===== src/rtl/imem_loader_pkg.sv =====
// Shared constants, FSM state encoding and checksum rule for the instruction-memory loader.
package imem_loader_pkg;

  localparam int DEPTH = 8;
  localparam int AW    = 3;
  localparam int DW    = 8;

  typedef enum logic [2:0] {
    S_IDLE  = 3'd0,
    S_LOAD  = 3'd1,
    S_CHECK = 3'd2,
    S_DONE  = 3'd3,
    S_ERROR = 3'd4
  } state_t;

  // Image is valid when all program bytes plus the checksum byte sum to zero mod 2**DW.
  function automatic logic checksum_ok(input logic [DW-1:0] sum, input logic [DW-1:0] chk);
    logic [DW-1:0] total;
    total = sum + chk;
    return total == '0;
  endfunction

endpackage


===== src/rtl/imem_ram8x8.sv =====
// Small instruction store: one synchronous write port, one combinational read port, async clear.
module imem_ram8x8 #(
  parameter int AW = 3,
  parameter int DW = 8
) (
  input  logic          clk,
  input  logic          rst_n,
  input  logic          we,
  input  logic [AW-1:0] waddr,
  input  logic [DW-1:0] wdata,
  input  logic [AW-1:0] raddr,
  output logic [DW-1:0] rdata
);

  localparam int DEPTH = 2 ** AW;

  logic [DW-1:0] mem_reg [DEPTH];

  always_ff @(posedge clk or negedge rst_n) begin
    if (!rst_n) begin
      for (int i = 0; i < DEPTH; i++) begin
        mem_reg[i] <= '0;
      end
    end else if (we) begin
      mem_reg[waddr] <= wdata;
    end
  end

  // Read sees the pre-edge contents, so a same-cycle write is visible only next cycle.
  assign rdata = mem_reg[raddr];

endmodule


===== src/rtl/imem_loader.sv =====
// Streams a program image into instruction RAM, verifies its checksum and releases the CPU.
module imem_loader
  import imem_loader_pkg::*;
(
  input  logic          CLK,
  input  logic          RST,
  input  logic          start,
  input  logic          in_valid,
  input  logic [DW-1:0] in_data,
  output logic          in_ready,
  input  logic [AW-1:0] fetch_addr,
  output logic [DW-1:0] fetch_data,
  output logic          cpu_hold,
  output logic          busy,
  output logic          done,
  output logic          error,
  output logic [AW:0]   count
);

  state_t        state_reg;
  logic [AW-1:0] ptr_reg;
  logic [DW-1:0] sum_reg;
  logic [AW:0]   count_reg;
  logic          ram_we;

  // Only program bytes reach memory; the checksum byte in CHECK is never stored.
  assign ram_we = (state_reg == S_LOAD) && in_valid;

  imem_ram8x8 #(
    .AW (AW),
    .DW (DW)
  ) u_ram (
    .clk   (CLK),
    .rst_n (RST),
    .we    (ram_we),
    .waddr (ptr_reg),
    .wdata (in_data),
    .raddr (fetch_addr),
    .rdata (fetch_data)
  );

  always_ff @(posedge CLK or negedge RST) begin
    if (!RST) begin
      state_reg <= S_IDLE;
      ptr_reg   <= '0;
      sum_reg   <= '0;
      count_reg <= '0;
    end else begin
      case (state_reg)
        S_IDLE, S_DONE, S_ERROR: begin
          if (start) begin
            state_reg <= S_LOAD;
            ptr_reg   <= '0;
            sum_reg   <= '0;
            count_reg <= '0;
          end
        end
        S_LOAD: begin
          if (in_valid) begin
            ptr_reg   <= ptr_reg + 1'b1;
            sum_reg   <= sum_reg + in_data;
            count_reg <= count_reg + 1'b1;
            if (ptr_reg == AW'(DEPTH - 1)) begin
              state_reg <= S_CHECK;
            end
          end
        end
        S_CHECK: begin
          if (in_valid) begin
            state_reg <= checksum_ok(sum_reg, in_data) ? S_DONE : S_ERROR;
          end
        end
        default: state_reg <= S_IDLE;
      endcase
    end
  end

  assign in_ready = (state_reg == S_LOAD) || (state_reg == S_CHECK);
  assign busy     = in_ready;
  assign done     = (state_reg == S_DONE);
  assign error    = (state_reg == S_ERROR);
  assign cpu_hold = (state_reg != S_DONE);
  assign count    = count_reg;

endmodule


===== config.mk =====
export PLATFORM = ihp-sg13g2
export DESIGN_NAME = imem_loader
export DESIGN_NICKNAME = d
export VERILOG_FILES = /design/src/rtl/imem_loader_pkg.sv /design/src/rtl/imem_ram8x8.sv /design/src/rtl/imem_loader.sv
export SDC_FILE = /design/constraint.sdc
export NUM_CORES = 1
export LEC_CHECK = 0
export ABC_CLOCK_PERIOD_IN_PS = 2230
export BUFFER_PORTS_ARGS = -buffer_cell sg13g2_buf_2
export CAP_MARGIN = 30
export CORE_MARGIN = 17
export CORE_UTILIZATION = 55
export CTS_CLUSTER_SIZE = 8
export DETAILED_ROUTE_END_ITERATION = 10
export PLACE_DENSITY = 0.76
export SETUP_SLACK_MARGIN = 0.2
export SYNTH_ARGS = -nofsm -noshare
export SYNTH_HDL_FRONTEND = slang
export SYNTH_SLANG_ARGS = --single-unit

===== constraint.sdc =====
create_clock -name CLK -period 2.23 [get_ports CLK]
set_input_delay 0.446 -clock CLK [delete_from_list [all_inputs] [get_ports CLK]]
set_output_delay 0.446 -clock CLK [all_outputs]
set_load 0.005 [all_outputs]

## Word-level counts from Yosys, hierarchy flattened

Index checks and enable logic that the tools add are counted.

| operators by class | value |
|---|---|
| $add $sub $neg | 3 |
| bitwise gates (word level) | 2 |
| muxes and demuxes | 21 |
| magnitude comparators | 3 |
| reduce and logical (&&, ||, !) cells | 9 |
| equality and inequality tests | 10 |

Operators by type and width:

| operator | count |
|---|---|
| bitwise mux 64 bit | 1 |
| two-way mux 8 bit | 5 |
| binary-select mux 8 bit (select 3 bit) | 1 |
| demux 8 bit (select 3 bit) | 1 |
| two-way mux 3 bit | 7 |
| case mux 8 bit (2 select lines) | 1 |
| case mux 3 bit (3 select lines) | 1 |
| adder 8 bit | 1 |
| >= comparator 4 bit (second input constant) | 2 |
| zero test 8 bit | 1 |
| two-way mux 4 bit | 2 |
| inverter 3 -> 4 bit | 2 |
| case mux 4 bit (2 select lines) | 1 |
| equality test 3 x 2 -> 1 bit (second input constant) | 2 |
| equality test 3 bit (second input constant) | 2 |
| != test 2 bit (second input constant) | 3 |
| case mux 3 bit (2 select lines) | 1 |
| adder 4 x 1 -> 4 bit (second input constant) | 1 |
| < comparator 4 x 1 -> 1 bit (second input constant) | 1 |
| AND reduction 4 bit | 1 |
| adder 3 x 1 -> 3 bit (second input constant) | 1 |
| equality test 3 x 1 -> 1 bit (second input constant) | 1 |
| zero test 3 bit | 1 |
| != test 3 x 2 -> 1 bit (second input constant) | 1 |
| other kinds (6) | 7 |

| storage, ports and cells | value |
|---|---|
| flip-flop bits (word level) | 82 |
| input port bits | 15 |

## Depth between registers and ports, before layout

Gate-level depths: netlist of the first run.

| logic depth | value |
|---|---|
| depth in word-level cells | 6 |
| gate-level depth with buffers | 9 |
| depth with buffers taken out | 7 |

## Hierarchy

A second synthesis of the first run with hierarchy kept.

| unflattened totals | value |
|---|---|
| cells, all modules | 368 |
| area total of the unflattened synthesis | 7894.3 µm² |

By module, submodules not included:

| module | area an instance (µm²) | times used | sequential area each (µm²) | cells an instance |
|---|---|---|---|---|
| imem_ram8x8 | 5307.1 | 1 | 3135.3 | 173 |
| imem_loader | 2587.1 | 1 | 881.8 | 195 |

## Worst setup path after synthesis of the first run

No wires, ideal clock.

| path | value |
|---|---|
| path kind | input port to output port |
| from | input port fetch_addr[2] |
| to | output port fetch_data[0] |
| stages on the path | 4 |
| arrival | 1.337 ns |
| data required time | 1.784 ns |
| slack | 0.447 ns |
| buffers on the path | 2 |
| path through | buf_1 > buf_2 > mux4_1 > mux2_1 |

| on the way | value |
|---|---|
| longest elaborated chain between the ends | 4 |

Ends and longest elaborated chain:

| element | RTL line | RTL |
|---|---|---|
| start: declaration | imem_loader.sv:11 | `input logic [AW-1:0] fetch_addr,` |
| inverter 3 -> 4 bit (not written as such) | imem_ram8x8.sv:30 | `assign rdata = mem_reg[raddr];` |
| binary-select mux 8 bit (select 3 bit) | imem_ram8x8.sv:30 |  |
| two-way mux 8 bit (not written as such) (2 in series) | imem_ram8x8.sv:30 |  |
| end: declaration | imem_loader.sv:12 | `output logic [DW-1:0] fetch_data,` |

Every way passes these cells. The select of a mux whose other input is x is not followed.

## Final worst setup path of the first run

| path | value |
|---|---|
| from | input port fetch_addr[2] |
| to | output port fetch_data[1] |

Same word-level chain as after synthesis.

==> results.yml, run 1 <==
status:
  run_status: "complete, but fails checks"
  violations: "fanout limit"
final_layout:
  n_antenna_cell: 0
  largest_reg_flops: 64
  multi_input_logic_area_mm2: 0.00356
  sequential_cell_area_mm2: 0.00402
  mostFrequentLayoutCells: "dfrbpq_1, mux2_1, buf_1"
  final_common_cell: "dfrbpq_1"
  drive_above_1_share_pct: 13.7
  area.growth.synth_to_final_pct: 6.02
  layout.nets: 464
  fill_cells: 707
  core_utilization_of_the_finished_layout_pct: 61.1
timing:
  grt_setup_unrepaired: "no"
  setup_viol: 0
  timing.setup.tns_ps: 0
  period_share_pct: 75.6
  worstMarginPinSlew_ps: 354
  pins_over_their_fanout_limit: 1
  final_hold_viol_count: 0
  period_needed_ps: 1690
  report.final.slew_viol_count: 0
  worst_clock_skew_ps: 4.63
  timing.hold.ws_ps: 291
  final_critical_path_setup_slack_ps: 544
  max_freq_ghz: 0.593
  relSlewSlack_pct: 85.9
critical_path:
  critPathLaunchType: "input port"
  cp_data_required_time_ps: 1780
  timing.critical_path.cells: "buf_2 > buf_2 > mux4_1 > mux2_1 > buf_2"
  cell_family_with_most_cp_delay: "multiplexers"
  end_kind: "output port"
  critical-path-max-stage-delay_ps: 300
  worst_path_max_delay_cell: "mux4_1"
  crit_path_most_repeated_cell: "buf_2"
  worstPathBufferInverterCount: 3
  worst_ep_arrival_time_ps: 1240
  worst-setup-path-type: "in -> out"
  cp_max_fo: 8
grt:
  maximum_number_of_pins_on_one_net_before_global_route_repair: 17
  antenna_violations_before_repair: 0
  global_route_overflow: 0
  first_global_vias: 3285
  groute.usage.overall_pct: 7.75
  global_route_wire_length_before_repair_um: 21400
power_and_ir_drop:
  pwr_density_cell_mw_per_mm2: 634
  vdd_drop_max_mv: 5.12
  p_leak_nw: 402
  power_mw: 5.54
yosys:
  synth_compound_area_share_pct: 8.35
  post_synth_cell_types: 31
  combinational_family_with_the_most_area_after_synthesis: "multiplexers"
  synth.area.mux_share_pct: 22.6
  yosysWarningCount: 1
  synth_top_flop_cell: "dfrbpq_1"
  seq_area_frac_synth_pct: 48.8
  synth_simple_gate_area_share_pct: 10.0
  syn_area_mm2: 0.00823
  number_of_instances_in_the_synthesized_netlist: 399
  synthesis.nets: 414
  synth_xor_xnor_area_share_pct: 2.29
  synthesis_stage_register_bit_count: 82
  syn-mean-instance-area_um2: 20.6
route:
  firstDrtPassIters: 4
  post_detailed_route_count_of_antenna_violating_nets: 0
  wl_um: 13500
  vias: 3156
  drc: 0
  drt-wirelength-per-cell_um: 29.2
  drt-vias-per-instance: 6.85
  initialDrtViolationCount: 183
die:
  taps: 0
  die_h_um: 156
  start_util_pct: 57.6
  die_width_um: 156
  std_cell_rows: 31
  fp.coreArea_mm2: 0.0143
  die_area_mm2: 0.0244
  io_pins: 32
clock_tree:
  path_clk_slew_ps: 30
  cts_made_buffers: 17
  htree_num_levels: 4
  clkSinkCount: 82
  tritoncts: "done"
  clock_tree.buffer_depth: 2
  hold_buffers: 0
  post_cts.resized_instances: 0
  clk_latency_ps: 340
  postCtsSetupRepairBufs: 0
  root_buffer: "buf_4"
place:
  detailed_place_hpwl_um: 9860
  dp_slack_ps: 303
  finalWeightedCongestion: 0.474
  port_buffers: 31
worst_hold_path:
  hp-class: "reg -> reg"
run:
  timing.max_cap.violations: 0
[metal layers]
layer	vias to the layer above	routed length, µm	GRT usage, %
Metal4	6	262	0
Metal5	-	47	0
Metal2	1479	7200	19.2
Metal1	1607	-	-
Metal3	64	5960	12.5
[power breakdown]
group          total, mW  internal, mW  switching [mW]
Clock              0.958         0.560           0.398
Sequential          3.20          2.92           0.280
Combinational       1.38         0.785           0.597
Total               5.54          4.26            1.28
[synthesized netlist by cell type, drive strengths merged, types with 3 or more instances]
cell    instances  share of area [%]
nand2b          3               0.33
xor2            4               0.71
and2            7               0.77
nor3            6               0.66
buf            43                7.1
nand4           4               0.53
mux2           68                 15
a21oi          14                1.5
a22oi           3               0.40
mux4           16                7.4
and3            3               0.46
nand2          31                2.7
nand3          14                1.5
dfrbpq         82                 49
inv            14               0.93
a21o           14                2.2
nor2           21                1.9
a221oi          6                1.1
xnor2           9                1.6
o21ai          29                3.2
[worst paths after layout]
path | from | to | slack, ps | cells after the start
min reg2reg | u_ram.mem_reg[19] | u_ram.mem_reg[19] | 290 | 2
min | u_ram.mem_reg[19] | u_ram.mem_reg[19] | 290 | 2
max in group asynchronous | RST | u_ram.mem_reg[25] | 1340 | 4
max | fetch_addr[2] | fetch_data[1] | 540 | 5
max reg2reg | sum_reg[2] | state_reg[1] | 570 | 7
min in group asynchronous | RST | u_ram.mem_reg[61] | 350 | 1
[tightest hold or removal path: cells and delay by family (launching register included)]
kind / cells / cell delay [ps]
flip-flops: 1 / 180
AND/OR/NAND/NOR: 1 / 40
AO/OA/AOI/OAI: 1 / 40
[layout make-up]
class	instances	area share [%]
Clock buffer	17	4.49
Timing Repair Buffer	74	6.96
Inverter	14	0.873
Multi-Input combinational cell	260	40.8
Sequential cell	82	46.0
Clock inverter	14	0.873
[stage by stage]
stage | cells | cell area [µm²]
after global placement | 430 | 8260
after CTS | 461 | 8730
after floorplan | 399 | 8230
after global routing | 461 | 8730
after detailed placement | 430 | 8260
final | 461 | 8730
[cell families after synthesis]
family | count (synthesis)
compound gates | 66
xor+xnor | 13
flops | 82
buf+inv | 57
simple gates | 97
mux | 84
No activity file was read; power rests on OpenSTA's default activity.
==> run 2, diff against run 1 <==
--- a/config.mk
+++ b/config.mk
@@ -5,7 +5,7 @@
 export SDC_FILE = /design/constraint.sdc
 export NUM_CORES = 1
 export LEC_CHECK = 0
-export ABC_CLOCK_PERIOD_IN_PS = 2230
+export ABC_CLOCK_PERIOD_IN_PS = 1620
 export BUFFER_PORTS_ARGS = -buffer_cell sg13g2_buf_2
 export CAP_MARGIN = 30
 export CORE_MARGIN = 17
==> constraint.sdc (replaced) <==
create_clock -name CLK -period 1.62 [get_ports CLK]
set_input_delay 0.324 -clock CLK [delete_from_list [all_inputs] [get_ports CLK]]
set_output_delay 0.324 -clock CLK [all_outputs]
set_load 0.005 [all_outputs]
==> run 2 against run 1 <==
  * Combinational power rose by 49%
  * Cell area rose by 3.5%
  * Die area did not move
  * Total power increased by 41%
  * Non-clock buffer count is 27 higher
  * Sequential power up 38%
  * Via count rose by 3.5%
  * Cell count rose by 5.9%
  * Register-to-register slack got worse by 430 ps
  * Hold slack lost 75 ps
  * Critical path depth increased by 4
  * The flow still finishes with violations (fanout limit)
==> results.yml, run 2 (synthesized netlist as in run 1, its figures left out) <==
status:
  run_status: "complete, but fails checks"
  violations: "fanout limit"
clock_tree:
  path_clk_slew_ps: 40
  clock_tree.buffer_depth: 2
  htree_num_levels: 4
  clk_latency_ps: 330
  tritoncts: "done"
  cts_made_buffers: 17
  root_buffer: "buf_4"
  clkSinkCount: 82
die:
  die_area_mm2: 0.0244
  io_pins: 32
  die_width_um: 156
  die_h_um: 156
  std_cell_rows: 31
  taps: 0
  start_util_pct: 57.6
  fp.coreArea_mm2: 0.0143
timing:
  pins_over_their_fanout_limit: 1
  period_needed_ps: 1480
  setup_viol: 0
  grt_setup_unrepaired: "yes"
  timing.hold.ws_ps: 216
  worstMarginPinSlew_ps: 238
  period_share_pct: 91.2
  relSlewSlack_pct: 90.5
  worst_clock_skew_ps: 3.27
  report.final.slew_viol_count: 0
  max_freq_ghz: 0.677
  final_hold_viol_count: 0
final_layout:
  area.growth.synth_to_final_pct: 9.74
  layout.nets: 491
  core_utilization_of_the_finished_layout_pct: 63.2
  largest_reg_flops: 64
  final_common_cell: "dfrbpq_1"
  fill_cells: 680
  n_antenna_cell: 0
  drive_above_1_share_pct: 16.4
  mostFrequentLayoutCells: "dfrbpq_1, mux2_1, buf_1"
grt:
  global_route_overflow: 0
  groute.usage.overall_pct: 8.16
  global_route_wire_length_before_repair_um: 22600
  antenna_violations_before_repair: 0
  maximum_number_of_pins_on_one_net_before_global_route_repair: 17
  first_global_vias: 3463
power_and_ir_drop:
  pwr_density_cell_mw_per_mm2: 862
  vdd_drop_max_mv: 11.0
  p_leak_nw: 391
worst_hold_path:
  hp-class: "in -> reg"
critical_path:
  cp_data_required_time_ps: 1830
  worst_ep_arrival_time_ps: 1690
  end_kind: "flop"
  cp_max_fo: 7
  worst-setup-path-type: "reg -> reg"
  critPathLaunchType: "flop"
  reg2reg_slack_ps: 140
run:
  timing.max_cap.violations: 0
route:
  initialDrtViolationCount: 194
  vias: 3267
  drc: 0
  wl_metal4_um: 371
  metal3WireLength_um: 6270
  firstDrtPassIters: 4
  drt-vias-per-instance: 6.69
  post_detailed_route_count_of_antenna_violating_nets: 0
  wl_um: 14000
  drt-wirelength-per-cell_um: 28.7
  metal2Wirelength_um: 7360
place:
  detailed_place_hpwl_um: 10200
  port_buffers: 31
  finalWeightedCongestion: 0.489
[run 2: critical path, stage by stage, from the launching register on]
cell	delay, ps
dfrbpq_2	200
a221oi_1	170
a221oi_1	100
buf_8	120
a221oi_1	140
a221oi_1	130
a221oi_1	210
buf_1	120
nand4_1	100
a21oi_1	80
[run 2: final cells by class]
class	instances	area (µm²)	area share, %
Clock inverter	14	76.2	0.844
Sequential cell	82	4020	44.5
Timing Repair Buffer	101	889	9.84
Multi-Input combinational cell	260	3580	39.6
Clock buffer	17	392	4.34
Inverter	14	76.2	0.844
[run 2: path summary, 6_finish.rpt]
check,start,endpoint,cells after the start
max reg2reg,sum_reg[2],state_reg[0],9
min,in_data[0],sum_reg[0],3
max in group asynchronous,RST,u_ram.mem_reg[40],3
max,sum_reg[2],state_reg[0],9
min in group asynchronous,RST,sum_reg[7],2
min reg2reg,u_ram.mem_reg[34],u_ram.mem_reg[34],2
[run 2: power breakdown]
| group | internal (mW) | switching, mW |
|---|---|---|
| sequential | 4.02 | 0.389 |
| clock | 0.770 | 0.549 |
| combinational | 1.19 | 0.867 |
| total | 5.98 | 1.80 |
[run 2: timing repair]
item / in CTS / in global routing
hold buffers: 0 / 0
endpoints found under the setup margin: 7 / 45
setup buffers: 6 / 5
pin swaps: 9 / 5
gates resized for setup: 7 / 3
[run 2: through the flow]
stage               total power, mW  setup TNS [ps]  std cells  instance area, µm²  worst slack [ps]
finish                         7.79               0        488                9030               143
floorplan                      5.91               0        399                8260               131
detailed placement             6.41            -203        446                8450             -85.7
CTS                            7.78               0        483                8980               152
global placement               6.30           -24.5        446                8450             -24.5
global route                   8.18               0        488                9030              28.1
[run 2: routing by layer]
| layer | vias to the layer above | global-route usage [%] | share of wire (%) |
|---|---|---|---|
| Metal5 | - | 0 | 0 |
| Metal4 | 0 | 0.112 | 2.6 |
| Metal3 | 80 | 12.8 | 45 |
| Metal2 | 1531 | 20.6 | 53 |
| Metal1 | 1656 | - | - |
==> run 3, diff against run 2 <==
--- a/config.mk
+++ b/config.mk
@@ -12,6 +12,7 @@
 export CORE_UTILIZATION = 55
 export CTS_CLUSTER_SIZE = 8
 export DETAILED_ROUTE_END_ITERATION = 10
+export MAX_ROUTING_LAYER = Metal4
 export PLACE_DENSITY = 0.76
 export SETUP_SLACK_MARGIN = 0.2
 export SYNTH_ARGS = -nofsm -noshare
==> run 3 against run 2 <==
  * The flow still finishes with violations (fanout limit)
  * Register-to-register slack about the same
  * Critical path depth is the same
  * Non-clock buffer count unchanged
  * Largest power group unchanged
  * Die area unchanged
  * Core utilization stayed put
  * Via count down 0.52%
  * Critical path type unchanged
  * Highest routed layer unchanged
  * Sequential share of layout area unchanged
  * Total power about the same
  * Cell count unchanged
==> results.yml, run 3 (synthesized netlist as in run 1, its figures left out) <==
place:
  finalWeightedCongestion: 0.606
  placed_cell_area_mm2: 0.00845
  detailed_place_hpwl_um: 10200
  numPlacedInstances: 446
  dp_slack_ps: -85.7
  port_buffers: 31
timing:
  max_freq_ghz: 0.677
  worst_clock_skew_ps: 3.64
  relSlewSlack_pct: 90.7
  worstMarginPinSlew_ps: 234
  setup_viol: 0
  final_critical_path_setup_slack_ps: 144
  final_hold_viol_count: 0
  pins_over_their_fanout_limit: 1
  period_needed_ps: 1480
  grt_setup_unrepaired: "yes"
  timing.setup.tns_ps: 0
  period_share_pct: 91.1
  report.final.slew_viol_count: 0
  timing.hold.ws_ps: 217
final_layout:
  sequential_cell_area_mm2: 0.00402
  final_cell_area_mm2: 0.00903
  area.growth.synth_to_final_pct: 9.74
  finish.cell_count_without_fillers: 488
  largest_reg_flops: 64
  mostFrequentLayoutCells: "dfrbpq_1, mux2_1, buf_1"
  layout.nets: 491
  n_antenna_cell: 0
  fill_cells: 680
  final_common_cell: "dfrbpq_1"
  drive_above_1_share_pct: 16.4
  multi_input_logic_area_mm2: 0.00358
clock_tree:
  hold_buffers: 0
  clk_latency_ps: 330
  clock_tree.buffer_depth: 2
  root_buffer: "buf_4"
  tritoncts: "done"
  cts_made_buffers: 17
  path_clk_slew_ps: 40
  htree_num_levels: 4
  clkSinkCount: 82
power_and_ir_drop:
  pwr_density_cell_mw_per_mm2: 862
  p_leak_nw: 391
  vdd_drop_max_mv: 11.0
status:
  violations: "fanout limit"
  run_status: "complete, but fails checks"
die:
  start_util_pct: 57.6
  die_h_um: 156
  std_cell_rows: 31
  io_pins: 32
  die_width_um: 156
  fp.coreArea_mm2: 0.0143
  taps: 0
  die_area_mm2: 0.0244
critical_path:
  timing.reg2reg.worst_path_depth: 9
  worst_r2r_startpoint: "sum_reg[2]"
  critPathLaunchType: "flop"
  cp_max_fo: 7
  cp_data_required_time_ps: 1830
  worst_ep_arrival_time_ps: 1690
  end_kind: "flop"
  worst-setup-path-type: "reg -> reg"
  reg2reg_slack_ps: 140
  rr_endpoint: "state_reg[0]"
worst_hold_path:
  worstHoldEndpoint: "sum_reg[0]"
  hold-path-cell-count: 3
  hp-class: "in -> reg"
  hold_path.startpoint: "in_data[0]"
grt:
  maximum_number_of_pins_on_one_net_before_global_route_repair: 17
  global_route_overflow: 0
  groute.usage.overall_pct: 11.3
  first_global_vias: 3493
  global_route_wire_length_before_repair_um: 22600
  antenna_violations_before_repair: 0
route:
  drt-wirelength-per-cell_um: 28.6
  initialDrtViolationCount: 239
  drt-vias-per-instance: 6.66
  wl_um: 14000
  drc: 0
  post_detailed_route_count_of_antenna_violating_nets: 0
  vias: 3250
  firstDrtPassIters: 4
run:
  timing.max_cap.violations: 0
## run 3: cell counts in the layout (fill, tap and decap cells not counted)
No cell type changed its count.
## run 3: cell type report
class                   instances  area share, %
clock buffers                  17           4.34
flip-flops and latches         82           44.5
multi-input cells             260           39.6
repair buffers                101           9.84
clock inverters                14          0.844
inverters                      14          0.844
## run 3: worst max path at each step
stage | endpoint | start | cells after the start | slack [ps]
after floorplan | state_reg[1] | in_data[2] | 9 | 130
after global placement | state_reg[1] | in_data[0] | 9 | -20
after detailed placement | state_reg[1] | in_data[0] | 9 | -90
after CTS | state_reg[1] | sum_reg[2] | 8 | 150
after global routing | state_reg[0] | sum_reg[2] | 9 | 30
final | state_reg[0] | sum_reg[2] | 9 | 140
## run 3: routing by layer
layer   wire length, µm  global-route usage (%)  vias up
Metal3             6270                    12.8       82
Metal4              444                   0.112        0
Metal5                0                       -        -
Metal2             7260                    20.6     1515
Metal1                -                       -     1653
## run 3: repair_timing
action | in CTS | in global routing
setup buffers | 6 | 5
hold endpoints to repair | 0 | 0
pin swaps | 9 | 5
gates resized for setup | 7 | 3
endpoints found under the setup margin | 7 | 45
## run 3: report_power, final
| group | internal [mW] | total [mW] | switching [mW] |
|---|---|---|---|
| logic | 1.19 | 2.06 | 0.865 |
| registers | 4.02 | 4.41 | 0.390 |
| clock network | 0.770 | 1.32 | 0.548 |
| total | 5.98 | 7.79 | 1.80 |
## run 3: through the flow
stage                     total power, mW  utilization (%)
after floorplan                      5.91                -
after global placement               6.30             59.2
after detailed placement             6.41             59.2
after CTS                            7.78             62.9
after global routing                 8.18             63.2
final                                7.79             63.2
## run 3: critical path: stages (launching register included)
cell and delay [ps]:
dfrbpq_2 200, a221oi_1 170, a221oi_1 100, buf_8 120
a221oi_1 140, a221oi_1 120, a221oi_1 210, buf_1 120
nand4_1 100, a21oi_1 80
